--- src/rtl/l2_cache_arb_if.sv ---
// rtl/l2_cache_arb_if.sv - packet types and request/grant bus for the L2 arbitration stage
//
// l2_cache_arb_pkg : line width, request opcodes and the l2req_packet_t layout.
// l2_cache_arb_if  : bus between the requesters and the arbiter.
//   core_l2req_valid/packet/ready  per-core request handshake, core i at packet slice i
//   fill_valid/l2req_packet/data/ready  restarted fill from the memory interface
//   stall_pipeline                 downstream cannot accept this cycle
//   arb_l2req_packet/is_l2_fill/data_from_memory  registered winner towards the tag stage
//   modport master : requester side (drives valids, packets, stall)
//   modport slave  : arbiter side (drives readies and arb_* outputs)

package l2_cache_arb_pkg;
    localparam int CACHE_LINE_BITS = 512;

    typedef enum logic [2:0] {
        L2REQ_LOAD        = 3'd0,
        L2REQ_STORE       = 3'd1,
        L2REQ_FLUSH       = 3'd2,
        L2REQ_DINVALIDATE = 3'd3,
        L2REQ_LOAD_SYNC   = 3'd4,
        L2REQ_STORE_SYNC  = 3'd5
    } l2req_op_t;

    typedef struct packed {
        logic        valid;
        l2req_op_t   op;
        logic [3:0]  id;
        logic [31:0] address;
    } l2req_packet_t;
endpackage

interface l2_cache_arb_if #(
    parameter int NUM_REQ = 4
);
    import l2_cache_arb_pkg::*;

    localparam int PKT_W = $bits(l2req_packet_t);

    logic [NUM_REQ-1:0]         core_l2req_valid;
    logic [NUM_REQ*PKT_W-1:0]   core_l2req_packet;
    logic [NUM_REQ-1:0]         core_l2req_ready;
    logic                       fill_valid;
    l2req_packet_t              fill_l2req_packet;
    logic [CACHE_LINE_BITS-1:0] fill_data;
    logic                       fill_ready;
    logic                       stall_pipeline;
    l2req_packet_t              arb_l2req_packet;
    logic                       arb_is_l2_fill;
    logic [CACHE_LINE_BITS-1:0] arb_data_from_memory;

    modport master (
        output core_l2req_valid, core_l2req_packet, fill_valid, fill_l2req_packet,
               fill_data, stall_pipeline,
        input  core_l2req_ready, fill_ready, arb_l2req_packet, arb_is_l2_fill,
               arb_data_from_memory
    );

    modport slave (
        input  core_l2req_valid, core_l2req_packet, fill_valid, fill_l2req_packet,
               fill_data, stall_pipeline,
        output core_l2req_ready, fill_ready, arb_l2req_packet, arb_is_l2_fill,
               arb_data_from_memory
    );
endinterface

--- src/rtl/l2_cache_arb.sv ---
// rtl/l2_cache_arb.sv - L2 pipeline arbitration stage: fill-priority with bounded streak, round-robin cores
//
// Ports:
//   clk    clock
//   reset  synchronous, active-low reset
//   bus    l2_cache_arb_if.slave: core/fill request handshakes in, combinational readies out,
//          registered winner (arb_l2req_packet, arb_is_l2_fill, arb_data_from_memory) out.
// Parameters:
//   NUM_REQ          number of core request ports (>= 1, any value); must match the interface
//   FILL_STREAK_MAX  consecutive fill grants allowed while a core request is waiting

module l2_cache_arb
    import l2_cache_arb_pkg::*;
#(
    parameter int NUM_REQ         = 4,
    parameter int FILL_STREAK_MAX = 4
) (
    input logic          clk,
    input logic          reset,
    l2_cache_arb_if.slave bus
);

    localparam int PKT_W    = $bits(l2req_packet_t);
    localparam int PTR_W    = (NUM_REQ > 1) ? $clog2(NUM_REQ) : 1;
    localparam int STREAK_W = $clog2(FILL_STREAK_MAX + 1);

    logic [PTR_W-1:0]    rr_ptr;
    logic [STREAK_W-1:0] fill_streak;

    logic                any_core;
    logic                core_found;
    logic [PTR_W-1:0]    core_sel;
    logic [PTR_W-1:0]    rr_next;
    logic                fill_grant;
    logic                core_grant;
    logic [STREAK_W-1:0] streak_inc;
    l2req_packet_t       core_pkt;
    l2req_packet_t       fill_pkt;

    assign any_core = |bus.core_l2req_valid;

    // Round-robin scan starting at rr_ptr; the index is folded back by one subtraction so that
    // non-power-of-two port counts wrap correctly.
    always_comb begin
        int idx;
        idx        = 0;
        core_found = 1'b0;
        core_sel   = '0;
        for (int k = 0; k < NUM_REQ; k++) begin
            idx = int'(rr_ptr) + k;
            if (idx >= NUM_REQ) begin
                idx = idx - NUM_REQ;
            end
            if (!core_found && bus.core_l2req_valid[idx]) begin
                core_found = 1'b1;
                core_sel   = PTR_W'(idx);
            end
        end
    end

    assign rr_next = (core_sel == PTR_W'(NUM_REQ - 1)) ? '0 : core_sel + PTR_W'(1);

    // The streak only limits fills while a core is waiting; once it reaches the limit the
    // fill loses exactly one cycle to a core, which clears the streak.
    assign fill_grant = reset && !bus.stall_pipeline && bus.fill_valid &&
                        (!any_core || (fill_streak < STREAK_W'(FILL_STREAK_MAX)));
    assign core_grant = reset && !bus.stall_pipeline && !fill_grant && core_found;

    assign streak_inc = (fill_streak == STREAK_W'(FILL_STREAK_MAX)) ? fill_streak
                                                                     : fill_streak + STREAK_W'(1);

    always_comb begin
        bus.core_l2req_ready = '0;
        if (core_grant) begin
            bus.core_l2req_ready[core_sel] = 1'b1;
        end
    end

    assign bus.fill_ready = fill_grant;

    always_comb begin
        core_pkt       = bus.core_l2req_packet[int'(core_sel) * PKT_W +: PKT_W];
        core_pkt.valid = 1'b1;
        fill_pkt       = bus.fill_l2req_packet;
        fill_pkt.valid = 1'b1;
    end

    always_ff @(posedge clk) begin
        if (!reset) begin
            bus.arb_l2req_packet     <= '0;
            bus.arb_is_l2_fill       <= 1'b0;
            bus.arb_data_from_memory <= '0;
            rr_ptr                   <= '0;
            fill_streak              <= '0;
        end else if (fill_grant) begin
            bus.arb_l2req_packet     <= fill_pkt;
            bus.arb_is_l2_fill       <= 1'b1;
            bus.arb_data_from_memory <= bus.fill_data;
            fill_streak              <= any_core ? streak_inc : '0;
        end else if (core_grant) begin
            bus.arb_l2req_packet <= core_pkt;
            bus.arb_is_l2_fill   <= 1'b0;
            rr_ptr               <= rr_next;
            fill_streak          <= '0;
        end else begin
            // Bubble; line data is left alone since it is only meaningful alongside a fill.
            bus.arb_l2req_packet <= '0;
            bus.arb_is_l2_fill   <= 1'b0;
            if (!bus.stall_pipeline) begin
                fill_streak <= '0;
            end
        end
    end

    // Flush/invalidate never go to memory, so one coming back as a fill means a broken upstream.
    fill_op_legal: assert property (@(posedge clk) disable iff (!reset)
        fill_grant |-> (bus.fill_l2req_packet.op != L2REQ_FLUSH &&
                        bus.fill_l2req_packet.op != L2REQ_DINVALIDATE));

endmodule

--- src/flat_wrapper.sv ---
// flat-port wrapper written by rule: the top's interface ports become plain ports
module l2_cache_arb_flat import l2_cache_arb_pkg::*;
#(
    parameter int NUM_REQ         = 4,
    parameter int FILL_STREAK_MAX = 4
)
  (clk, reset, bus_core_l2req_valid, bus_core_l2req_packet, bus_fill_valid, bus_fill_l2req_packet, bus_fill_data, bus_stall_pipeline, bus_core_l2req_ready, bus_fill_ready, bus_arb_l2req_packet, bus_arb_is_l2_fill, bus_arb_data_from_memory);
  l2_cache_arb_if #(.NUM_REQ(NUM_REQ)) bus_i ();
  input logic clk;
  input logic reset;
  input wire logic [$bits(bus_i.core_l2req_valid)-1:0] bus_core_l2req_valid;
  input wire logic [$bits(bus_i.core_l2req_packet)-1:0] bus_core_l2req_packet;
  input wire logic [$bits(bus_i.fill_valid)-1:0] bus_fill_valid;
  input wire logic [$bits(bus_i.fill_l2req_packet)-1:0] bus_fill_l2req_packet;
  input wire logic [$bits(bus_i.fill_data)-1:0] bus_fill_data;
  input wire logic [$bits(bus_i.stall_pipeline)-1:0] bus_stall_pipeline;
  output wire logic [$bits(bus_i.core_l2req_ready)-1:0] bus_core_l2req_ready;
  output wire logic [$bits(bus_i.fill_ready)-1:0] bus_fill_ready;
  output wire logic [$bits(bus_i.arb_l2req_packet)-1:0] bus_arb_l2req_packet;
  output wire logic [$bits(bus_i.arb_is_l2_fill)-1:0] bus_arb_is_l2_fill;
  output wire logic [$bits(bus_i.arb_data_from_memory)-1:0] bus_arb_data_from_memory;
  assign bus_i.core_l2req_valid = bus_core_l2req_valid;
  assign bus_i.core_l2req_packet = bus_core_l2req_packet;
  assign bus_i.fill_valid = bus_fill_valid;
  assign bus_i.fill_l2req_packet = bus_fill_l2req_packet;
  assign bus_i.fill_data = bus_fill_data;
  assign bus_i.stall_pipeline = bus_stall_pipeline;
  assign bus_core_l2req_ready = bus_i.core_l2req_ready;
  assign bus_fill_ready = bus_i.fill_ready;
  assign bus_arb_l2req_packet = bus_i.arb_l2req_packet;
  assign bus_arb_is_l2_fill = bus_i.arb_is_l2_fill;
  assign bus_arb_data_from_memory = bus_i.arb_data_from_memory;
  l2_cache_arb #(.NUM_REQ(NUM_REQ), .FILL_STREAK_MAX(FILL_STREAK_MAX)) u_core (.clk(clk), .reset(reset), .bus(bus_i));
endmodule
--- config.mk ---
export PLATFORM = asap7
export DESIGN_NAME = l2_cache_arb_flat
export DESIGN_NICKNAME = d
export VERILOG_FILES = /design/src/rtl/l2_cache_arb_if.sv /design/src/rtl/l2_cache_arb.sv /design/src/flat_wrapper.sv
export SDC_FILE = /design/constraint.sdc
export NUM_CORES = 1
export LEC_CHECK = 0
export ABC_AREA = 1
export BUFFER_PORTS_ARGS = -buffer_cell BUFx4_ASAP7_75t_R
export CORE_AREA = 2.5 2.5 40.8 41
export CORNER = WC
export DETAILED_ROUTE_END_ITERATION = 6
export DIE_AREA = 0 0 43.3 43.5
export PLACE_DENSITY_LB_ADDON = 0.05
export SLEW_MARGIN = 20
export SYNTH_ARGS = -nofsm -noshare
export SYNTH_HDL_FRONTEND = slang
export SYNTH_SLANG_ARGS = --single-unit
--- constraint.sdc ---
# times in ps, capacitances in fF
create_clock -name clk -period 960 [get_ports clk]
set_input_delay 192 -clock clk [delete_from_list [all_inputs] [get_ports clk]]
set_output_delay 192 -clock clk [all_outputs]
set_load 1 [all_outputs]
==> results of run 1 <==
-- cell families (layout without fill, tap and decap cells) --
group / after synthesis / in the layout / synth area share [%]
xor+xnor: 2 / 2 / 0.0939
simple gates: 297 / 297 / 8.26
flops: 558 / 558 / 45.6
buf+inv: 822 / 2007 / 12.4
compound gates: 1159 / 1159 / 33.7
-- cell type report --
cell class,instances,area (µm²)
timing repair buffer,1332,137
clock buffer,61,14.7
clock inverter,5,0.729
fill,7222,954
sequential,558,163
multi-input combinational,1458,150
inverter,609,26.8
tap,353,10.3
-- worst min path at each step --
| stage | slack [ps] | from | end |
|---|---|---|---|
| floorplan | 118 | u_core.fill_streak[2]$_SDFFE_PN0P_ | u_core.bus.arb_is_l2_fill$_SDFF_PN0_ |
| global placement | 120 | u_core.fill_streak[1]$_SDFFE_PN0P_ | u_core.fill_streak[1]$_SDFFE_PN0P_ |
| detailed placement | 119 | u_core.fill_streak[1]$_SDFFE_PN0P_ | u_core.fill_streak[1]$_SDFFE_PN0P_ |
| CTS | 78 | bus_fill_l2req_packet[33] | u_core.bus.arb_l2req_packet[33]$_SDFF_PN0_ |
| global route | 76 | bus_fill_data[322] | u_core.bus.arb_data_from_memory[322]$_SDFFE_PN0P_ |
| finish | 93 | bus_fill_data[384] | u_core.bus.arb_data_from_memory[384]$_SDFFE_PN0P_ |
-- synth_stat cells (all sizes together) --
cell type and n:
AOI21 44, DFFHQN 558, NOR3 41, NOR2 103, XNOR2 1, OA21 1025
AND2 44, OA211 2, NAND2 106, OAI21 86, INV 609, AO21 1
NAND3 1, AND3 2, BUF 213, AO32 1, XOR2 1
-- metal layers --
layer | GRT usage (%) | up-vias | share of wire (%)
M1 | - | 11200 | -
M2 | 17.4 | 14600 | 31
M3 | 15.1 | 1955 | 34
M4 | 10.8 | 873 | 20
M5 | 8.95 | 12 | 15
M6 | 0 | 4 | 0
M7 | 0 | - | 0.0059
-- power by group --
group          internal [W]  switching [W]
registers          0.000587     0.00000842
clock network      0.000249       0.000211
logic              0.000197       0.000168
total               0.00103       0.000388
-- worst max-delay path: stages (launching register included) --
cell	delay, ps
DFFHQNx2	98
BUFx2	51
NAND2x1	28
OAI21x1	31
NOR2x1	38
NAND2x2	25
NAND2x1	26
AND2x4	65
NOR2x2	43
NAND2x1	45
NOR2x2	27
BUFx4	52
-- registers in the layout, summed over array words and instances (netlist names) --
name,cells
u_core.bus.arb_l2req_packet,40
u_core.bus.arb_data_from_memory,512
u_core.fill_streak,3
u_core.rr_ptr,2
u_core.bus.arb_is_l2_fill,1
-- what timing repair did --
| action | 4_1_cts | 5_1_grt |
|---|---|---|
| hold buffers | 0 | 0 |
| setup endpoints to repair | 4 | 3 |
| pin swaps | 1 | 0 |
| gates resized for setup | 1 | 0 |
| setup buffers | 2 | 3 |
-- through the flow --
step / utilization, % / power (W) / setup slack [ps] / hold slack, ps / instance area [µm²]
after floorplan: - / 0.000844 / 285 / 118 / 357
after global placement: 33.3 / 0.000992 / 104 / 120 / 485
after detailed placement: 33.3 / 0.000991 / 102 / 119 / 485
after CTS: 34.4 / 0.00145 / 16.9 / 77.6 / 501
after global routing: 34.5 / 0.00148 / 41.7 / 76.3 / 502
final: 34.5 / 0.00143 / 90.8 / 92.5 / 502
==> metrics.md, run 1 <==
| Metric | Value |
|---|---|
| Clock buffer depth | 3 |
| Setup Skew | 14.3 ps |
| Status | finished clean |
| Synth warn | 1 |
| Share of post-route cells with drive strength above 1 | 61.6% |
| Worst min path class | input pin to flop |
| Clock sinks | 558 |
| Vias per cell | 6.55 |
| Crit path required time | 768 ps |
| # port buffers | 1,272 |
| Final worst path period share | 90.5% |
| Diodes inserted | 0 |
| CP endpoint | bus_core_l2req_ready[3] |
| Later-pin clock latency in the skew report | 142 ps |
| M3 wire len | 5720 µm |
| Worst Tran Pin Value | 252 ps |
| Area growth syn-to-layout | 40.5% |
| DRT antenna net count | 0 |
| Endpoints failing setup | 0 |
| Hpwl dp | 13,700 µm |
| Post-Syn Instances | 2,838 |
| Post-synthesis sequential area ratio | 45.6% |
| LEAKAGE | 8010 nW |
| Routed M4 length | 3330 µm |
| Crit path from | u_core.rr_ptr[0]$_SDFFE_PN0P_ |
| Placed insts | 4,301 |
| Die area | 1880 µm² |
| Largest net degree at the start of global routing | 87 |
| Worst r2r src | u_core.rr_ptr[0]$_SDFFE_PN0P_ |
| Syn Nets | 3,558 |
| CP max FO | 18 |
| Vias in the first global route | 26,500 |
| Commonest cells after routing, fill and taps aside | BUFx4, OA21x2, INVx1 |
| Worst hold stages | 2 |
| RSZ-0062 raised after global routing | no |
| Gr ovfl total | 0 |
| VDD IR max | 1810 µV |
| Most common cell after layout, fill and taps aside | BUFx4 |
| Synth area leaders | DFFHQNx1, OA21x2, INVx1 |
| Placement Rows | 141 |
| Cell Count, Final, Fillers Out | 4,376 |
| Endpoint kind of the worst setup timing path | output port |
| GRT Util Overall | 10.2% |
| R2R Setup Slk | 241 ps |
| Htree depth | 2 |
| Vias | 28,700 |
| I/O pin cnt | 1,278 |
| DR DRC count | 0 |
| WS Path Type | flop to output port |
| Drt pass-1 iters | 5 |
| Clock root cell | BUFx8 |
| Top cell type's share of synthesized area | 45.6% |
| Min Clock Period, post-route | 869 ps |
| Flops & latches, synth | 558 |
| Worst Path Arrival | 677 ps |
| Clk slew on worst S/H paths | 23 ps |
| Cell taking the most area after synthesis | DFFHQNx1 |
| Num CTS Buffers | 38 |
| M2 Routed Length | 5230 µm |
| Worst r2r path cells | 11 |
| Setup TNS | 0 ps |
| Die H | 43.5 µm |
| Slew headroom | 21.2% |
| First-pass GRT wire length | 21,900 µm |
| Mean post-synth cell area | 0.126 µm² |
| Core box area | 1460 µm² |
| Cell variety after synth | 27 |
| Max Freq | 1150 MHz |
| Starting Density | 24.5% |
| Final hold viol count | 0 |
| CP startpoint kind | flop |
| Capturing point of the worst reg2reg path | u_core.bus.arb_data_from_memory[156]$_SDFFE_PN0P_ |
| MaxCap Viol Count | 0 |
| Cell area after synthesis | 357 µm² |
| Nets | 4,717 |
| Iteration-0 DRC Markers | 298 |
| CTS tree | built |
| Final Max Slew Viols | 0 |
| Wirelength per Cell | 3.85 µm |
| Placer Congestion | 0.566 |
| Routed WL | 16,800 µm |
| DIE WIDTH | 43.3 µm |
| PD cells | 2850 nW/µm² |
(Power assumes the default switching activity.)
==> run 2: changes to the inputs <==
- PLACE_DENSITY_LB_ADDON: 0.05 -> unset
==> run 2 against run 1 <==
Routed wire length down 1.5%. Cell area rose by 0.13%. Register-to-register slack got worse by 38 ps. Final cell count fell by 0.30%. Die area unchanged. Non-clock buffer count is 13 lower. Sequential share of layout area about the same. Sequential power is essentially flat. Global-route usage fell by 0.15 points. Critical endpoint unchanged. Largest power group unchanged. First-iteration DRC count grew 25%.
==> metrics.md, run 2 (synthesis gave the netlist of run 1 again) <==
| Metric | Value |
|---|---|
| Clock sinks | 558 (unchanged) |
| Starting Density | 24.5% (unchanged) |
| I/O pin cnt | 1,278 (unchanged) |
| Max Freq | 1100 MHz (-4.8%) |
| Core box area | 1460 µm² (unchanged) |
| DIE WIDTH | 43.3 µm (unchanged) |
| Worst min path class | input pin to flop |
| RSZ-0062 raised after global routing | no |
| Wirelength per Cell | 3.80 µm (-1.2%) |
| Share of post-route cells with drive strength above 1 | 61.5% (-0.12 points) |
| Status | finished clean |
| Endpoint kind of the worst setup timing path | output port |
| Nets | 4,704 (-0.28%) |
| Endpoints failing setup | 0 (unchanged) |
| Placer Congestion | 0.599 (+5.8%) |
| Iteration-0 DRC Markers | 372 (+25%) |
| Largest net degree at the start of global routing | 110 (+26%) |
| Final worst path period share | 95.1% (+4.6 points) |
| Placed inst area | 484 µm² (-0.17%) |
| First-pass GRT wire length | 21,700 µm (-0.70%) |
| Min Clock Period, post-route | 913 ps (+43.7 ps) |
| Placement Rows | 141 (unchanged) |
| Htree depth | 2 (unchanged) |
| CP max FO | 12 (-6) |
| Clock share of power | 32.9% (+0.7 points) |
| M2 Routed Length | 5120 µm (-2.1%) |
| Final hold viol count | 0 (unchanged) |
| Vias per cell | 6.78 (+3.5%) |
| Final Max Slew Viols | 0 (unchanged) |
| Worst r2r path cells | 10 (-1) |
| # resized after CTS | 0 (-1) |
| WS Path Type | flop to output port |
| Slew headroom | 23.4% (+2.2 points) |
| Hpwl dp | 13,700 µm (+0.24%) |
| Crit path required time | 768 ps (about the same) |
| Vias | 29,600 (+3.2%) |
| GRT Util Overall | 10.1% (-0.15 points) |
| Later-pin clock latency in the skew report | 142 ps (about the same) |
| Combinational share of power | 25.9% (about the same) |
| Worst r2r src | u_core.rr_ptr[0]$_SDFFE_PN0P_ |
| Die area | 1880 µm² (unchanged) |
| CTS tree | built |
| Clock buffer depth | 3 (unchanged) |
| Most common cell after layout, fill and taps aside | BUFx4 |
| # port buffers | 1,272 (unchanged) |
| PD cells | 2890 nW/µm² (+1.4%) |
| Worst Path Arrival | 721 ps (+44 ps) |
| Setup Skew | 15.0 ps (+0.683 ps) |
| MaxCap Viol Count | 0 (unchanged) |
| Gr ovfl total | 0 (unchanged) |
| Drt pass-1 iters | 4 (-1) |
| Largest regs | u_core.bus.arb_data_from_memory (512), u_core.bus.arb_l2req_packet (40), u_core.fill_streak (3) |
| Die H | 43.5 µm (unchanged) |
| Crit path from | u_core.rr_ptr[0]$_SDFFE_PN0P_ |
| Worst Tran Pin Value | 245 ps (-6.93 ps) |
| Vias in the first global route | 27,300 (+2.9%) |
| Util after Layout | 34.5% (+0.046 points) |
| DR DRC count | 0 (unchanged) |
| Fin area | 503 µm² (+0.13%) |
| Area growth syn-to-layout | 40.7% |
| Worst Min Path Start | bus_fill_l2req_packet[20] |
| Clk slew on worst S/H paths | 24 ps (about the same) |
| Reg with most FFs | u_core.bus.arb_data_from_memory |
| M3 wire len | 5440 µm (-4.9%) |
| Worst hold stages | 3 (+1) |
| Setup TNS | 0 ps (unchanged) |
| Switching pwr | 0.000391 W (+0.79%) |
| Routed WL | 16,600 µm (-1.5%) |
| Internal power | 0.00105 W (+1.9%) |
| Clock root cell | BUFx8 |
| LEAKAGE | 8030 nW (+0.21%) |
| Hold-fix buffers at CTS | 0 (unchanged) |
| Post-CTS setup buffers | 0 (-2) |
| Final Total Pwr | 0.00145 W (+1.6%) |
| Diodes inserted | 0 (unchanged) |
| Largest register FFs | 512 (unchanged) |
| Switching fraction of total power | 26.9% (-0.21 points) |
| Commonest cells after routing, fill and taps aside | BUFx4, OA21x2, INVx1 |
| CP startpoint kind | flop |
| VDD IR max | 2300 µV (+27%) |
| DRT antenna net count | 0 (unchanged) |
| Num CTS Buffers | 38 (unchanged) |
| Routed M4 length | 3510 µm (+5.2%) |
| Fill count | 6,909 (-4.3%) |
| Hold slack | 92.4 ps (-0.147 ps) |
| Flop pwr share | 41.2% (-0.6 points) |
## run 2: cell types whose count changed in the layout (fill, tap and decap cells not counted), sizes merged
| cell | previous run | this run |
|---|---|---|
| BUF | 1393 | 1379 |
| INV | 613 | 614 |
## run 2: layout make-up
type	count	area, µm²	share of cell area (%)
clock buffer	60	15.5	3.08
clock inverter	6	0.831	0.165
inverter	609	26.8	5.32
multi-input combinational	1458	150	29.9
sequential	558	163	32.4
tap	353	10.3	2.05
timing repair buffer	1319	136	27.1
## run 2: worst paths after layout
check | to | slack, ps
worst max-delay path | bus_core_l2req_ready[3] | 47
worst min-delay path | u_core.bus.arb_l2req_packet[20]$_SDFF_PN0_ | 92
worst max register to register | u_core.bus.arb_data_from_memory[113]$_SDFFE_PN0P_ | 203
worst min register to register | u_core.fill_streak[1]$_SDFFE_PN0P_ | 121
## run 2: power by group through the flow
stage	clock network (W)	registers, W	logic, W
global placement	0	0.000615	0.000375
finish	0.000478	0.000598	0.000376
floorplan	0	0.000614	0.000230
CTS	0.000485	0.000598	0.000377
detailed placement	0	0.000615	0.000375
global route	0.000501	0.000599	0.000396
## run 2: per-layer routing
layer,track usage [%],share of wire [%],up-vias
M1,-,-,11200
M2,17.4,31,15300
M3,14.3,33,2130
M4,11.1,21,884
M5,8.76,15,32
M6,0,0.066,10
M7,0,0,-
## run 2: critical path, stage by stage (launching register included)
cell and delay, ps:
DFFHQNx2 143, BUFx2 73, XOR2x2 75, OAI21x1 31, NAND2x1 35, NOR2x1 28, OAI21x1 45, INVx1 26
NAND2x1 42, NOR2x2 28, BUFx4 50
## run 2: metrics by stage
stage	cells	setup WS (ps)
2_1_floorplan	2838	285
3_5_place_dp	4290	148
5_1_grt	4363	7.22
3_3_place_gp	4290	149
4_1_cts	4356	8.76
6_report	4363	47.1
==> run 3: changes to the inputs <==
- ABC_AREA: 1 -> 0
==> run 3 against run 2 <==
Fmax is 31% higher. Non-clock buffer count is 1 lower. Sequential power is 2% lower. Sequential share of layout area is 1.3 points higher. Worst setup slack better by 220 ps. Critical endpoint is now bus_core_l2req_ready[1]. Combinational power is 33% lower. Critical path depth is 4 lower. Cell area is 3.8% lower. Via count is 0.76% lower.
==> metrics.md, run 3 <==
| Metric | Value |
|---|---|
| Status | finished clean |
| Fill count | 6,714 (-2.8%) |
| Final hold viol count | 0 (unchanged) |
| Die H | 43.5 µm (unchanged) |
| Top FF cell, synth | DFFHQNx1 |
| Largest net degree at the start of global routing | 101 (-8.2%) |
| Clock share of power | 35.9% (+3.0 points) |
| Setup WS post-layout | 266 ps (+218 ps) |
| Critical path, cell by cell | BUFx4 > OR2x2 > BUFx5 > OA21x2 > AND3x1 > BUFx4 |
| # resized after CTS | 0 (unchanged) |
| Flop pwr share | 44.9% (+3.7 points) |
| Vias in the first global route | 26,600 (-2.5%) |
| # port buffers | 1,272 (unchanged) |
| Drt pass-1 iters | 5 (+1) |
| Clock root cell | BUFx8 |
| Final Max Slew Viols | 0 (unchanged) |
| M4 Use GR | 9.84% (-1.3 points) |
| Endpoint kind of the worst setup timing path | output port |
| Area growth syn-to-layout | 27.6% |
| Largest regs | u_core.bus.arb_data_from_memory (512), u_core.bus.arb_l2req_packet (40), u_core.fill_streak (3) |
| Placement Rows | 141 (unchanged) |
| DR DRC count | 0 (unchanged) |
| Routing usage on M2 | 17.0% (-0.46 points) |
| DIE WIDTH | 43.3 µm (unchanged) |
| Hpwl dp | 13,100 µm (-4.6%) |
| Max stage delay on crit path | 82 ps (-61 ps) |
| Synth warn | 1 (unchanged) |
| Endpoints failing setup | 0 (unchanged) |
| CP max FO | 79 (+67) |
| Cell taking the most area after synthesis | DFFHQNx1 |
| CP startpoint kind | input pin |
| Placer Congestion | 0.608 (+1.5%) |
| Grt M3 use | 14.6% (+0.34 points) |
| Combinational share of power | 19.2% (-6.7 points) |
| Slew headroom | 20.6% (-2.8 points) |
| Crit path max-delay cell type | BUFx5 |
| Htree depth | 2 (unchanged) |
| Clk slew on worst S/H paths | 23 ps (-2 ps) |
| Vias | 29,400 (-0.76%) |
| Post-Syn Instances | 3,200 (+13%) |
| Mean post-synth cell area | 0.118 µm² (-5.8%) |
| Fin area | 484 µm² (-3.8%) |
| Core box area | 1460 µm² (unchanged) |
| Largest register FFs | 512 (unchanged) |
| Async S/R FF share, synth | 0% (unchanged) |
| Iteration-0 DRC Markers | 705 (+90%) |
| WS Path Type | input pin to output port |
| Switching fraction of total power | 23.8% (-3.1 points) |
| Clock sinks | 558 (unchanged) |
| I/O pin cnt | 1,278 (unchanged) |
| Worst path most repeated cell | BUFx4 |
| RSZ-0062 raised after global routing | no |
| Max Freq | 1440 MHz (+31%) |
| Internal power | 0.000992 W (-5.8%) |
| Diodes inserted | 0 (unchanged) |
| Routed WL | 16,100 µm (-3.2%) |
| Setup TNS | 0 ps (unchanged) |
| MaxCap Viol Count | 0 (unchanged) |
| Nets | 4,502 (-4.3%) |
| VDD IR max | 2180 µV (-5.0%) |
| DRT antenna net count | 0 (unchanged) |
| Gr ovfl total | 0 (unchanged) |
| First-pass GRT wire length | 21,100 µm (-2.7%) |
| Clock buffer depth | 3 (unchanged) |
| Hold-fix buffers at CTS | 0 (unchanged) |
| PD cells | 2710 nW/µm² (-6.1%) |
| Util after Layout | 33.2% (-1.3 points) |
| Flops & latches, synth | 558 (unchanged) |
| Starting Density | 26.1% (+1.5 points) |
| Top cells by count, synth | BUFx2, OA211x2, INVx1, DFFHQNx1, OR2x2 |
| Top cell type's share of synthesized area | 42.9% (-2.6 points) |
| Final worst path period share | 72.3% (-23 points) |
| Synth area leaders | DFFHQNx1, OA211x2, BUFx2 |
| Switching pwr | 0.000312 W (-20%) |
| Placed inst area | 467 µm² (-3.5%) |
| Worst Path Arrival | 502 ps (-218 ps) |
| LEAKAGE | 7520 nW (-6.3%) |
| Commonest cells after routing, fill and taps aside | BUFx4, OA211x2, INVx1 |
| Syn Nets | 3,920 (+10%) |
| Num CTS Buffers | 38 (unchanged) |
| Setup Skew | 15.3 ps (+0.282 ps) |
| Cell area after synthesis | 379 µm² (+6.2%) |
| Post-CTS setup buffers | 0 (unchanged) |
| Cell variety after synth | 22 (-19%) |
| Worst min path class | input pin to flop |
| Share of post-route cells with drive strength above 1 | 66.7% (+5.2 points) |
| Pre-CTS setup slack | 220 ps (+72.4 ps) |
| Later-pin clock latency in the skew report | 140 ps (-2 ps) |
| CTS tree | built |
| GRT Util Overall | 9.70% (-0.37 points) |
| Die area | 1880 µm² (unchanged) |
| Min Clock Period, post-route | 694 ps (-218 ps) |
| Crit path required time | 768 ps (about the same) |
| Wirelength per Cell | 3.86 µm (+1.5%) |
| Worst Tran Pin Value | 254 ps (+8.96 ps) |
| Post-synthesis sequential area ratio | 42.9% (-2.6 points) |
| Reg with most FFs | u_core.bus.arb_data_from_memory |
| GRT busiest layer | M2 |
| Most common cell after layout, fill and taps aside | BUFx4 |
| Count leader, synth | BUFx2 |
| Vias per cell | 7.06 (+4.1%) |
run 3: cell types whose count changed in the layout (fill, tap and decap cells not counted), sizes merged, moves of 39 or more:
cell   before  now
AO221       0   40
OR2         0  515
OR3         0   39
INV       614  573
AOI21      44    0
NAND2     106    4
OA21     1025    6
OA211       2  592
NOR3       41    0
NOR2      103    1
OAI21      86    3
run 3: worst paths after layout:
kind / startpoint / endpoint / slack [ps] / cells past startpoint
setup / recovery: bus_core_l2req_valid[1] / bus_core_l2req_ready[1] / 266 / 6
hold / removal: bus_fill_l2req_packet[6] / u_core.bus.arb_l2req_packet[6]$_SDFF_PN0_ / 94 / 2
setup reg to reg: u_core.fill_streak[2]$_SDFFE_PN0P_ / u_core.bus.arb_data_from_memory[447]$_SDFFE_PN0P_ / 411 / 5
hold reg to reg: u_core.bus.arb_data_from_memory[72]$_SDFFE_PN0P_ / u_core.bus.arb_data_from_memory[72]$_SDFFE_PN0P_ / 114 / 2
run 3: cell families (layout without fill, tap and decap cells):
| kind of cell | count (synthesis) | in the layout | share of synthesized area, % |
|---|---|---|---|
| AO/OA/AOI/OAI | 688 | 688 | 21.5 |
| XOR/XNOR | 1 | 1 | 0.0423 |
| buffers and inverters | 1342 | 1950 | 21.5 |
| flip-flops | 558 | 558 | 42.9 |
| AND/OR/NAND/NOR | 611 | 611 | 14.1 |
run 3: layout make-up:
cell class | instances | area [µm²] | share of cell area (%)
flip-flops and latches | 558 | 163 | 33.6
multi-input cells | 1300 | 135 | 27.9
repair buffers | 1318 | 134 | 27.8
inverters | 566 | 24.8 | 5.13
clock buffers | 57 | 14.9 | 3.09
well taps | 353 | 10.3 | 2.13
clock inverters | 9 | 1.46 | 0.301
run 3: per-layer routing:
layer	vias to the layer above	wire length (µm)
M6	4	9
M7	-	5
M4	818	3210
M3	2410	5650
M5	24	2270
M1	10900	-
M2	15200	4930
run 3: worst max-delay path, delay by kind of cell:
| kind | cells | cell delay, ps |
|---|---|---|
| AOI/OAI and AO/OA | 1 | 72 |
| buffers and inverters | 3 | 155 |
| and+or+nand+nor | 2 | 78 |
run 3: power groups by stage:
stage	clock network (W)	registers (W)	logic [W]
after floorplan	0	0.000606	0.000146
after global placement	0	0.000607	0.000252
after detailed placement	0	0.000607	0.000253
after CTS	0.000478	0.000590	0.000254
after global routing	0.000496	0.000590	0.000264
final	0.000471	0.000589	0.000251
run 3: through the flow:
stage	total power (W)	hold slack [ps]	instances
2_1_floorplan	0.000752	122	3200
4_1_cts	0.00132	78.2	4160
3_3_place_gp	0.000859	114	4094
3_5_place_dp	0.000859	113	4094
5_1_grt	0.00135	78.8	4161
6_report	0.00131	94.1	4161
